<file path="config.mk">
export PLATFORM = ihp-sg13g2
export DESIGN_NAME = data_memory_stage
export DESIGN_NICKNAME = d
export VERILOG_FILES = /design/src/rtl/mips8_pkg.sv /design/src/rtl/data_memory_array.sv /design/src/rtl/data_memory_stage.sv
export SDC_FILE = /design/constraint.sdc
export NUM_CORES = 1
export LEC_CHECK = 0
export ABC_CLOCK_PERIOD_IN_PS = 2600
export BUFFER_PORTS_ARGS = -buffer_cell sg13g2_buf_2
export CAP_MARGIN = 20
export CORE_MARGIN = 35
export CORE_UTILIZATION = 65
export DETAILED_ROUTE_END_ITERATION = 8
export GPL_TIMING_DRIVEN = 0
export PLACE_DENSITY_LB_ADDON = 0.05
export SYNTH_ARGS = -nofsm -noshare
export SYNTH_HDL_FRONTEND = slang
export SYNTH_SLANG_ARGS = --single-unit
</file>
<file path="constraint.sdc">
create_clock -name clk -period 2.6 [get_ports clk]
set_clock_uncertainty 0.1 [all_clocks]
set_input_delay 0.52 -clock clk [delete_from_list [all_inputs] [get_ports clk]]
set_output_delay 0.52 -clock clk [all_outputs]
set_load 0.005 [all_outputs]
</file>
<file path="src/rtl/mips8_pkg.sv">
// rtl/mips8_pkg.sv - shared widths and stage control bundle for the 8-bit MIPS pipeline
package mips8_pkg;

  localparam int DATA_W    = 8;
  localparam int REG_W     = 3;
  localparam int DM_DEPTH  = 32;
  localparam int DM_ADDR_W = 5;

  // Control bits that travel with an instruction between execute, memory and write-back.
  typedef struct packed {
    logic             mem_read;
    logic             mem_write;
    logic             reg_write;
    logic [REG_W-1:0] rd;
  } stage_ctrl_t;

endpackage

</file>
<file path="src/rtl/data_memory_array.sv">
// rtl/data_memory_array.sv - DEPTH x DATA_W data memory, synchronous write/clear, combinational read
module data_memory_array
  import mips8_pkg::*;
#(
  parameter int DATA_W = mips8_pkg::DATA_W,
  parameter int DEPTH  = DM_DEPTH,
  parameter int ADDR_W = DM_ADDR_W
) (
  input  logic              clk,
  input  logic              reset,
  input  logic              we,
  input  logic [ADDR_W-1:0] addr,
  input  logic [DATA_W-1:0] wdata,
  output logic [DATA_W-1:0] rdata
);

  logic [DATA_W-1:0] mem [DEPTH];

  always_ff @(posedge clk) begin
    if (reset) begin
      for (int i = 0; i < DEPTH; i++) begin
        mem[i] <= '0;
      end
    end else if (we) begin
      mem[addr] <= wdata;
    end
  end

  assign rdata = mem[addr];

endmodule

</file>
<file path="src/rtl/data_memory_stage.sv">
// rtl/data_memory_stage.sv - MIPS8 memory-access stage: range check, load/store, result register
module data_memory_stage
  import mips8_pkg::*;
#(
  parameter int DATA_W = mips8_pkg::DATA_W,
  parameter int DEPTH  = DM_DEPTH,
  parameter int ADDR_W = DM_ADDR_W,
  parameter int REG_W  = mips8_pkg::REG_W
) (
  input  logic              clk,
  input  logic              reset,
  input  logic              valid_ex,
  input  logic [DATA_W-1:0] alu_ans_ex,
  input  logic [DATA_W-1:0] store_data_ex,
  input  logic [REG_W-1:0]  rd_ex,
  input  logic              mem_read_ex,
  input  logic              mem_write_ex,
  input  logic              reg_write_ex,
  input  logic              stall,
  output logic [DATA_W-1:0] mux_ans_dm,
  output logic [REG_W-1:0]  rd_dm,
  output logic              reg_write_dm,
  output logic              valid_dm,
  output logic              addr_err_dm
);

  localparam logic [DATA_W-1:0] DEPTH_LIMIT = DATA_W'(DEPTH);

  stage_ctrl_t       ctrl_ex;
  logic              in_range;
  logic              mem_we;
  logic [DATA_W-1:0] rdata;

  assign ctrl_ex = '{mem_read: mem_read_ex, mem_write: mem_write_ex,
                     reg_write: reg_write_ex, rd: rd_ex};

  // Addresses at or above DEPTH are errors, never aliases of low entries.
  assign in_range = (alu_ans_ex < DEPTH_LIMIT);
  assign mem_we   = !stall && valid_ex && ctrl_ex.mem_write && in_range;

  data_memory_array #(
    .DATA_W(DATA_W),
    .DEPTH (DEPTH),
    .ADDR_W(ADDR_W)
  ) u_array (
    .clk  (clk),
    .reset(reset),
    .we   (mem_we),
    .addr (alu_ans_ex[ADDR_W-1:0]),
    .wdata(store_data_ex),
    .rdata(rdata)
  );

  always_ff @(posedge clk) begin
    if (reset) begin
      mux_ans_dm   <= '0;
      rd_dm        <= '0;
      reg_write_dm <= 1'b0;
      valid_dm     <= 1'b0;
      addr_err_dm  <= 1'b0;
    end else if (!stall) begin
      if (valid_ex) begin
        // A store wins when both memory strobes are set.
        if (ctrl_ex.mem_write) begin
          mux_ans_dm   <= alu_ans_ex;
          reg_write_dm <= 1'b0;
        end else if (ctrl_ex.mem_read) begin
          mux_ans_dm   <= in_range ? rdata : '0;
          reg_write_dm <= ctrl_ex.reg_write;
        end else begin
          mux_ans_dm   <= alu_ans_ex;
          reg_write_dm <= ctrl_ex.reg_write;
        end
        addr_err_dm <= (ctrl_ex.mem_read || ctrl_ex.mem_write) && !in_range;
        rd_dm       <= ctrl_ex.rd;
        valid_dm    <= 1'b1;
      end else begin
        valid_dm     <= 1'b0;
        reg_write_dm <= 1'b0;
        addr_err_dm  <= 1'b0;
      end
    end
  end

endmodule

</file>
# == Yosys cells after proc, flatten, opt, wreduce, memory -nomap -nowiden ==
# Memory sizes are Yosys's and may differ from the RTL's.
# Index checks and enable logic that the tools add are counted.
# W data, S select, Z words.
# classes
order_cmp,1
muxes,15
bitwise,1
reduce_logical,9
# op_table
op,n
$mux W8,4
$mux W1,10
$lt A8 B6 Y1 const B,1
$reduce_or A8 Y1,1
$mux W5,1
$logic_and A1 B1 Y1,4
$logic_not A1 Y1,2
$reduce_and A2 Y1,1
$logic_or A1 B1 Y1,1
$not A1 Y1,1
# word_totals
reg_bits,14
mem_bits_rw,256
inputBits,26
out_inout_bits,14
word_cells,32
mem_count,1
# memory_table
name,words,word_bits,read_ports,rd_clocked_by_memory_dff,wr,line,text
u_array.mem,32,8,1,0,32,data_memory_array.sv:17,logic [DATA_W-1:0] mem [DEPTH];

# == Logic depth before layout (Yosys ltp) ==
# Gate-level depths: netlist of run 1.
# depth
depth_word,9
depth_mapped,8
depth_no_buf,5

# == Hierarchy ==
# Synthesis of run 1 repeated with hierarchy kept, for this count alone.
# hier_totals
cells_unflattened,1350
area_unflattened_um2,26909.3
# modules_own_cells
mod,n_inst,cells_each,area_each_um2,seq_area_each_um2
data_memory_array,1,1266,25577.6,12541.1
data_memory_stage,1,84,1331.7,685.8

# == Least setup slack after synthesis of run 1 ==
# OpenSTA, ideal clock, no wires.
# synth_timing
path_kind,input -> register
start,in alu_ans_ex[1]
end,reg mux_ans_dm[6]
setup_time_ns,0.125
t_arrival_ns,1.500
required_time_ns,2.375
setup_slack_ns,0.875
path_stages,8
path_buffers,3
path_cell_list,buf_2 > buf_2 > buf_1 > mux2_1 > nand2_1 > nand4_1 > nor4_1 > o21ai_1
# synth_between
elab_chain_len,4
elab_cells_between_ends,5
classes_between,1 x order compare; 3 x mux; 1 x memory
# synth_lines
element,line,text
from (decl),data_memory_stage.sv:13,"input logic [DATA_W-1:0] alu_ans_ex,"
$mem_v2 Z32 W8 or $lt A8 B6 Y1 (tied branches),-,
$mux W8 *,data_memory_stage.sv:68,mux_ans_dm <= in_range ? rdata : '0;
$mux W8 *,data_memory_stage.sv:67,end else if (ctrl_ex.mem_read) begin
$mux W8 *,data_memory_stage.sv:64,if (ctrl_ex.mem_write) begin
to (signal assigned),data_memory_stage.sv:65,mux_ans_dm <= alu_ans_ex;
to (signal assigned),data_memory_stage.sv:68,
to (signal assigned),data_memory_stage.sv:71,mux_ans_dm <= alu_ans_ex;
to (decl),data_memory_stage.sv:20,"output logic [DATA_W-1:0] mux_ans_dm,"
# Every way passes the cells marked *; elsewhere a longest branch is shown, timed or not.
# A chain may end at the register's enable or synchronous reset.

# == Worst setup path in the final report of run 1 ==
# layout_timing
start,in alu_ans_ex[1]
end,reg mux_ans_dm[1]
# layout_between
elab_chain_len,4
elab_cells_between_ends,5
classes_between,1 x order compare; 3 x mux; 1 x memory
# layout_lines
element,line
$mem_v2 Z32 W8 or $lt A8 B6 Y1 (tied branches),-
$mux W8,data_memory_stage.sv:68
$mux W8,data_memory_stage.sv:67
$mux W8 *,data_memory_stage.sv:64
# Marks and branches as above.

==> results.ini, run 1 <==
[logic_synthesis]
synth_warnings=1
synth_cell_type_count=23
yosysTopAreaCellShare_pct=50.4
syn_avg_cell_area_um2=19.8
synth_area_um2=26200
syn-instance-count=1327
synth_seq_cells=270
synth.largest_area_cell=dfrbpq_1
yosysSeqAreaShare_pct=50.4
synth_area_leaders=dfrbpq_1, mux2_1, nor2b_1, nand3_1, buf_1

[floorplanning]
placementRows=52
nWellTaps=0
die_w_um=271
io_pins=40
initial_core_util_pct=66.5
core_um2=39400
die-area_um2=73400
die_h_um=271

[critical_path]
path_cells=buf_2 -> buf_2 -> buf_1 -> buf_1 -> buf_1 -> mux2_1 -> nand3_1 -> nand4_1 -> nor4_1 -> o21ai_1
r2r_start=u_array.mem[18][3]
path_delay_family=buffers and inverters
cp.arrival_ns=2.50
end_kind=register
cp.required_ns=2.67
cp-start-kind=input pin
cp_max_fo=8
startpoint=alu_ans_ex[1]
slowest_delay_ns=0.39
setup.worst_path.class=in -> reg
path_common_cell=buf_1
crit_slowest_cell=buf_1
critPathBufInv=5

[global_routing]
overflow=0
track_usage_pct=11.4
grt_max_degree=9
grt_pass1_vias=11600
antenna_found_initial=0
grt_pass1_wl_mm=92.9

[detailed_routing]
first_pass_iters=5
drt-total-wl_mm=64.6
vias=11300
vias_per_cell=6.42
drc=0
antenna_left=0
wl_per_cell_um=36.7
drtIter0Drc=943

[power_and_ir_drop]
p_leak_nw=735
ir_drop_mv=6.84
total_power_mw=9.78
powerDensity_nw_per_um2=315

[sta]
post-route-period-util_pct=93.6
rsz0062_at_grt=false
hold_viol=0
tightest_slew_ns=0.626
slew_violations=0
min_period_ns=2.43
setup_viol=0
drv_fanout=0
slew-limit-headroom_pct=75.0
max_freq_mhz=411

[layout]
regArea_um2=13200
antenna_cells=0
layout.nets=1783
syn_to_final_growth_pct=18.6
fin_cells=1762
drive_gt1_share_pct=6.07
multiInputGateArea_um2=11700
fillers=1513

[run_status]
outcome=complete, no violations

[clocking]
clockBufferDepth=3
cts_htree_levels=3
cts_resized=0
cts_tree=built
hold_buffers=0
insertion_delay_ns=0.32
cts.sinks=270
cts-root-buf=buf_8
postCtsSetupBuffers=0
cts_buffers=43
clk_pin_slew_worst_paths_ns=0.03

[hold_path]
hp-start=addr_err_dm
min_path_type=reg -> reg

[placement]
place_inst=1712
place.gp.congestion=0.581
io_buffers=25
hpwlAfterDp_mm=50.9

[run]
cap_violations=0

through the flow:
stage          worst slack (ns)  hold slack [ns]  setup TNS [ns]  util, %  instance area [um2]
3_3_place_gp              0.203            0.190               0     72.0                28400
4_1_cts                   0.265            0.211               0     78.9                31100
3_5_place_dp            -0.0732            0.192          -0.231     73.7                29100
6_report                  0.167            0.206               0     78.9                31100
5_1_grt                   0.117            0.235               0     78.9                31100
2_1_floorplan             0.875            0.185               0        -                28200
sequential cells by signal, indices dropped and copies added (netlist names):
register / flops
u_array.mem: 256
reg_write_dm: 1
rd_dm: 3
addr_err_dm: 1
valid_dm: 1
mux_ans_dm: 8
layout make-up:
cell class / instances / area share [%]
buffer: 145 / 3.97
clock buffer: 49 / 6.52
clock inverter: 1 / 0.0233
inverter: 3 / 0.0525
multi-input combinational: 908 / 37.8
sequential: 270 / 42.5
tie: 270 / 6.30
timing repair buffer: 116 / 2.85
kinds of logic (layout without fill, tap and decap cells):
logic type / after synthesis / in the layout / synth area share, %
AND/OR/NAND/NOR: 501 / 501 / 17.4
AO/OA/AOI/OAI: 23 / 23 / 0.857
flip-flops: 270 / 270 / 50.4
other: 1 / 270 / 0.0277
multiplexers: 384 / 384 / 26.6
buffers and inverters: 148 / 314 / 4.77
per-layer routing:
metal,wire [um],track usage [%]
Metal3,29000,18.8
Metal4,5610,1.51
Metal2,29400,26.0
Metal5,658,0.178
tightest hold or removal path: cells and delay by family (launching register included):
family	cells	cell delay [ns]
AOI/OAI and AO/OA	1	0.07
DFF	1	0.17
and+or+nand+nor	1	0.03
cell usage in the layout (no fill, tap or decap):
cell,n
mux2_1,384
dfrbpq_1,270
tiehi,270
nor2b_1,265
buf_1,207
nand3_1,118
buf_16,40
nand2_1,39
nand4_1,34
buf_2,32
buf_4,21
nor2_1,17
buf_8,10
nor4_1,9
a22oi_1,9
o21ai_1,9
and2_1,6
nor3_1,6
a21oi_1,5
inv_1,3
nor3_2,2
and4_1,2
nand2b_1,2
nor2b_2,1
inv_2,1
synth_stat cells, drive strengths merged:
library cell	instances
nor4	9
and2	6
nand4	34
buf	145
nand2	39
nor2b	266
nand3	118
tiehi	1
o21ai	9
a21oi	5
nor2	17
dfrbpq	270
nor3	8
mux2	384
inv	3
nand2b	2
a22oi	9
and4	2
where the power goes:
group	total (mW)	switching [mW]	internal (mW)
Combinational	0.401	0.294	0.107
Clock	3.74	1.26	2.48
Sequential	5.64	0.00326	5.64
Total	9.78	1.56	8.23
path summary, 6_finish.rpt:
path | slack, ns | depth (start not counted) | end
max | 0.17 | 10 | mux_ans_dm[1]
min | 0.21 | 2 | addr_err_dm
max reg2reg | 1.24 | 5 | mux_ans_dm[3]
min reg2reg | 0.21 | 2 | addr_err_dm
No activity file was read; power rests on OpenSTA's default activity.
==> run 2, diff against run 1 <==
- BUFFER_PORTS_ARGS: -buffer_cell sg13g2_buf_2 -> unset
- DONT_BUFFER_PORTS: unset -> 1
==> run 2 against run 1 <==
Against the previous run: register-to-register slack improved by 0.02 ns; hold slack better by 0.019 ns; first-iteration DRC count rose by 5.2%; final area down 0.73%; clock power is essentially flat; clock-buffer cell count stayed put; global-route usage about the same; total power about the same; non-clock buffer count down 25; sequential power is essentially flat; combinational power is 4% lower; sequential share of layout area rose by 0.31 points; critical endpoint is now mux_ans_dm[7]; largest cell class unchanged.
==> results.ini, run 2 (same netlist as run 1, synthesis figures left out) <==
[placement]
io_buffers=0
dp_worst_setup_slack_ns=-0.0282
hpwlAfterDp_mm=51.4
post_dp_cell_area_um2=28800
place.gp.congestion=0.604

[clocking]
cts_htree_levels=3
cts-root-buf=buf_8
clockBufferDepth=3
cts_resized=0
clk_pin_slew_worst_paths_ns=0.03
cts_buffers=43
cts_tree=built
insertion_delay_ns=0.31
hold_buffers=0
postCtsSetupBuffers=0
cts.sinks=270

[detailed_routing]
drtIter0Drc=992
first_pass_iters=5
wl_per_cell_um=37.4
antenna_left=0
vias=11100
drt-total-wl_mm=65.0
route.metal4.wl_mm=5.21
metal2Wirelength_mm=30.2
wl_metal3_mm=29.2
vias_per_cell=6.39
drc=0

[critical_path]
reg2reg_slack_ns=1.26
setup.worst_path.class=in -> reg
cp_max_fo=8
cp-start-kind=input pin
end_kind=register
cp.arrival_ns=2.50
cp.required_ns=2.68
worstRegToRegCells=5

[sta]
tightest_slew_ns=0.611
drv_fanout=0
hold_viol=0
timing.hold.ws_ns=0.225
min_period_ns=2.42
rsz0062_at_grt=false
post-route-period-util_pct=92.9
setup_viol=0
fin_ws_ns=0.184
slew-limit-headroom_pct=75.6
max_freq_mhz=414
slew_violations=0

[layout]
layout_common_cells=mux2_1, dfrbpq_1, tiehi
final_common_cell=mux2_1
syn_to_final_growth_pct=17.7
top_register=u_array.mem
antenna_cells=0
layout.nets=1758
largest_reg_flops=256
final_area_um2=30900
drive_gt1_share_pct=4.72
reg_top3=u_array.mem x256, mux_ans_dm x8, rd_dm x3

[power_and_ir_drop]
p_comb_share_pct=4.0
switchingPower_mw=1.56
ir_drop_mv=7.33
p_int_mw=8.22
power_frac_seq_pct=57.7
swShare_pct=15.9
pwr-share-clk_pct=38.3
p_leak_nw=730
powerDensity_nw_per_um2=317

[floorplanning]
die_h_um=271
die-area_um2=73400
io_pins=40
core_um2=39400
die_w_um=271
nWellTaps=0
placementRows=52
initial_core_util_pct=66.5

[global_routing]
grt_pass1_vias=11400
antenna_found_initial=0
overflow=0
grt_pass1_wl_mm=92.7
grt_max_degree=9
track_usage_pct=11.4

[hold_path]
hold_depth=2
min_path_type=reg -> reg

[run]
cap_violations=0

[run_status]
outcome=complete, no violations

[run 2: cell count changes in the layout (fill, tap and decap cells not counted), sizes merged]
cell and change:
buf -25
[run 2: final timing paths]
path / from / to
worst max-delay path: alu_ans_ex[1] / mux_ans_dm[7]
worst min-delay path: valid_dm / valid_dm
worst max register to register: u_array.mem[30][5] / mux_ans_dm[5]
worst min register to register: valid_dm / valid_dm
[run 2: per-layer routing]
| layer | track usage, % | share of wire (%) | up-vias |
|---|---|---|---|
| Metal4 | 1.23 | 8.0 | 57 |
| Metal5 | 0.0328 | 0.66 | - |
| Metal3 | 19.0 | 45 | 605 |
| Metal1 | - | - | 5329 |
| Metal2 | 26.3 | 46 | 5117 |
[run 2: worst max-delay path: stages]
cell and delay [ns]:
buf_2 0.09, buf_2 0.12, buf_1 0.18, buf_1 0.19
buf_1 0.39, mux2_1 0.27, nand3_1 0.08, nand4_1 0.17
nor4_1 0.39, o21ai_1 0.10
[run 2: per-stage QoR]
stage	cells	total power [mW]	util [%]	setup TNS, ns
CTS	1737	9.75	78.3	0
floorplan	1596	5.90	-	0
global placement	1596	6.01	71.5	0
detailed placement	1687	6.06	73.1	-0.0515
global route	1737	9.94	78.3	0
finish	1737	9.78	78.3	0
[run 2: cell type report]
cell class,instances,area (um2)
inverters,3,16.3
flip-flops and latches,270,13200
plain buffers,145,1230
repair buffers,91,660
clock buffers,49,2030
clock inverters,1,7.26
fillers,1576,8560
multi-input cells,908,11700
tie cells,270,1960
[run 2: power groups by stage]
| stage | sequential, mW | clock, mW | combinational (mW) |
|---|---|---|---|
| floorplan | 5.69 | 0 | 0.215 |
| global placement | 5.69 | 0 | 0.319 |
| detailed placement | 5.69 | 0 | 0.365 |
| CTS | 5.65 | 3.73 | 0.366 |
| global route | 5.64 | 3.88 | 0.410 |
| finish | 5.65 | 3.74 | 0.386 |
==> run 3, diff against run 2 <==
- ABC_CLOCK_PERIOD_IN_PS: 2600 -> 2300
- CORE_UTILIZATION: 65 -> 63
- clock period: 2.6 -> 2.3 ns (I/O delays scaled with it)
==> run 3 against run 2 <==
Against the previous run: the flow now finishes with violations (negative setup slack); die area up 2.4%; combinational power increased by 14%; critical path depth stayed put; clock-buffer cell count did not move; first-iteration DRC count up 9.8%; via count increased by 1.1%; register-to-register slack lost 0.34 ns; final cell count stayed put; sequential power is 13% higher; total power up 13%; sequential share of layout area fell by 0.050 points; critical path type unchanged; highest routed layer unchanged.
==> results.ini, run 3 (same netlist as run 1, synthesis figures left out) <==
[clocking]
cts_htree_levels=3
cts-root-buf=buf_8
postCtsSetupBuffers=0
hold_buffers=0
cts.sinks=270
insertion_delay_ns=0.32
cts_buffers=43
clk_pin_slew_worst_paths_ns=0.03
cts_tree=built
clockBufferDepth=3

[sta]
drv_fanout=0
slew_violations=0
setup_viol=1
timing.hold.ws_ns=0.164
slew-limit-headroom_pct=72.7
fin_tns_setup_ns=-0.0141
fin_ws_ns=-0.0141
rsz0062_at_grt=false
post-route-period-util_pct=101
hold_viol=0
min_period_ns=2.31
max_freq_mhz=432
tightest_slew_ns=0.683

[global_routing]
track_usage_pct=11.2
grt_pass1_wl_mm=93.0
antenna_found_initial=0
grt_max_degree=9
overflow=0
grt_pass1_vias=11100

[placement]
io_buffers=0
place_inst=1687
place.gp.congestion=0.612
hpwlAfterDp_mm=51.6

[critical_path]
setup.worst_path.class=in -> reg
path_cells=buf_2 -> buf_2 -> buf_1 -> buf_1 -> buf_1 -> mux2_1 -> nand3_1 -> nand4_1 -> nor4_1 -> o21ai_1
cp_max_fo=8
path_common_cell=buf_1
cp.required_ns=2.38
cp.arrival_ns=2.39
crit_slowest_cell=nor4_1
slowest_delay_ns=0.35
end_kind=register
cp-start-kind=input pin
critPathBufInv=5
path_delay_family=buffers and inverters

[floorplanning]
die_w_um=274
initial_core_util_pct=64.3
nWellTaps=0
core_um2=40800
placementRows=53
io_pins=40
die_h_um=274
die-area_um2=75100

[layout]
reg_top3=u_array.mem x256, mux_ans_dm x8, rd_dm x3
drive_gt1_share_pct=5.01
antenna_cells=0
layout_common_cells=mux2_1, dfrbpq_1, tiehi
fillers=1694
fin_cells=1737
final_common_cell=mux2_1
top_register=u_array.mem
syn_to_final_growth_pct=17.9
largest_reg_flops=256
layout.nets=1758

[detailed_routing]
first_pass_iters=5
drtIter0Drc=1089
wl_per_cell_um=38.0
metal2Wirelength_mm=30.8
vias=11200
wl_metal3_mm=29.8
drc=0
route.metal4.wl_mm=4.65
vias_per_cell=6.47
drt-total-wl_mm=66.0
antenna_left=0

[run_status]
outcome=complete, but fails checks
violations=negative setup slack

[hold_path]
min_path_type=in -> reg

[power_and_ir_drop]
p_leak_nw=815
powerDensity_nw_per_um2=358
ir_drop_mv=6.38

[run]
cap_violations=0

-- run 3: cell types whose count changed in the layout (fill, tap and decap cells not counted) --
cell	previous run	this run
nor4_1	9	6
nor4_2	0	3
buf_2	7	9
buf_1	207	205
-- run 3: area by class of cell --
class                      count  area (um2)  area share [%]
inverter                       3        16.3          0.0528
timing repair buffer          91         664            2.15
clock buffer                  49        2030            6.56
sequential                   270       13200            42.8
tie                          270        1960            6.34
multi-input combinational    908       11800            38.1
clock inverter                 1        7.26          0.0235
buffer                       145        1230            3.99
-- run 3: worst paths after layout --
path                      start             to  slack (ns)  cells past startpoint
max               alu_ans_ex[1]  mux_ans_dm[1]       -0.01                     10
min                    rd_ex[2]       rd_dm[2]        0.16                      2
max reg2reg  u_array.mem[12][4]  mux_ans_dm[4]        0.92                      5
min reg2reg            rd_dm[2]       rd_dm[2]        0.23                      2
-- run 3: per-layer routing --
layer	GRT usage [%]	vias up	share of wire, %
Metal1	-	5331	-
Metal2	25.8	5252	47
Metal3	18.5	582	45
Metal4	1.05	70	7.0
Metal5	0.284	-	1.2
-- run 3: metrics by stage --
| stage | utilization [%] | power, mW | area (um2) | setup WS (ns) |
|---|---|---|---|---|
| 5_1_grt | 75.8 | 11.3 | 30900 | 0.000794 |
| 2_1_floorplan | - | 6.67 | 28200 | 0.635 |
| 6_report | 75.8 | 11.1 | 30900 | -0.0141 |
| 4_1_cts | 75.8 | 11.0 | 30900 | 0.0326 |
| 3_3_place_gp | 69.1 | 6.80 | 28200 | -0.100 |
| 3_5_place_dp | 70.7 | 6.85 | 28800 | -0.401 |
-- run 3: power by group --
| part | switching (mW) | internal (mW) | total [mW] |
|---|---|---|---|
| clock network | 1.44 | 2.80 | 4.25 |
| registers | 0.00672 | 6.38 | 6.38 |
| logic | 0.330 | 0.111 | 0.441 |
-- run 3: timing repair --
item / in CTS / in global routing
gates cloned: 0 / 0
endpoints found under the setup margin: 4 / 4
gates resized for setup: 3 / 2
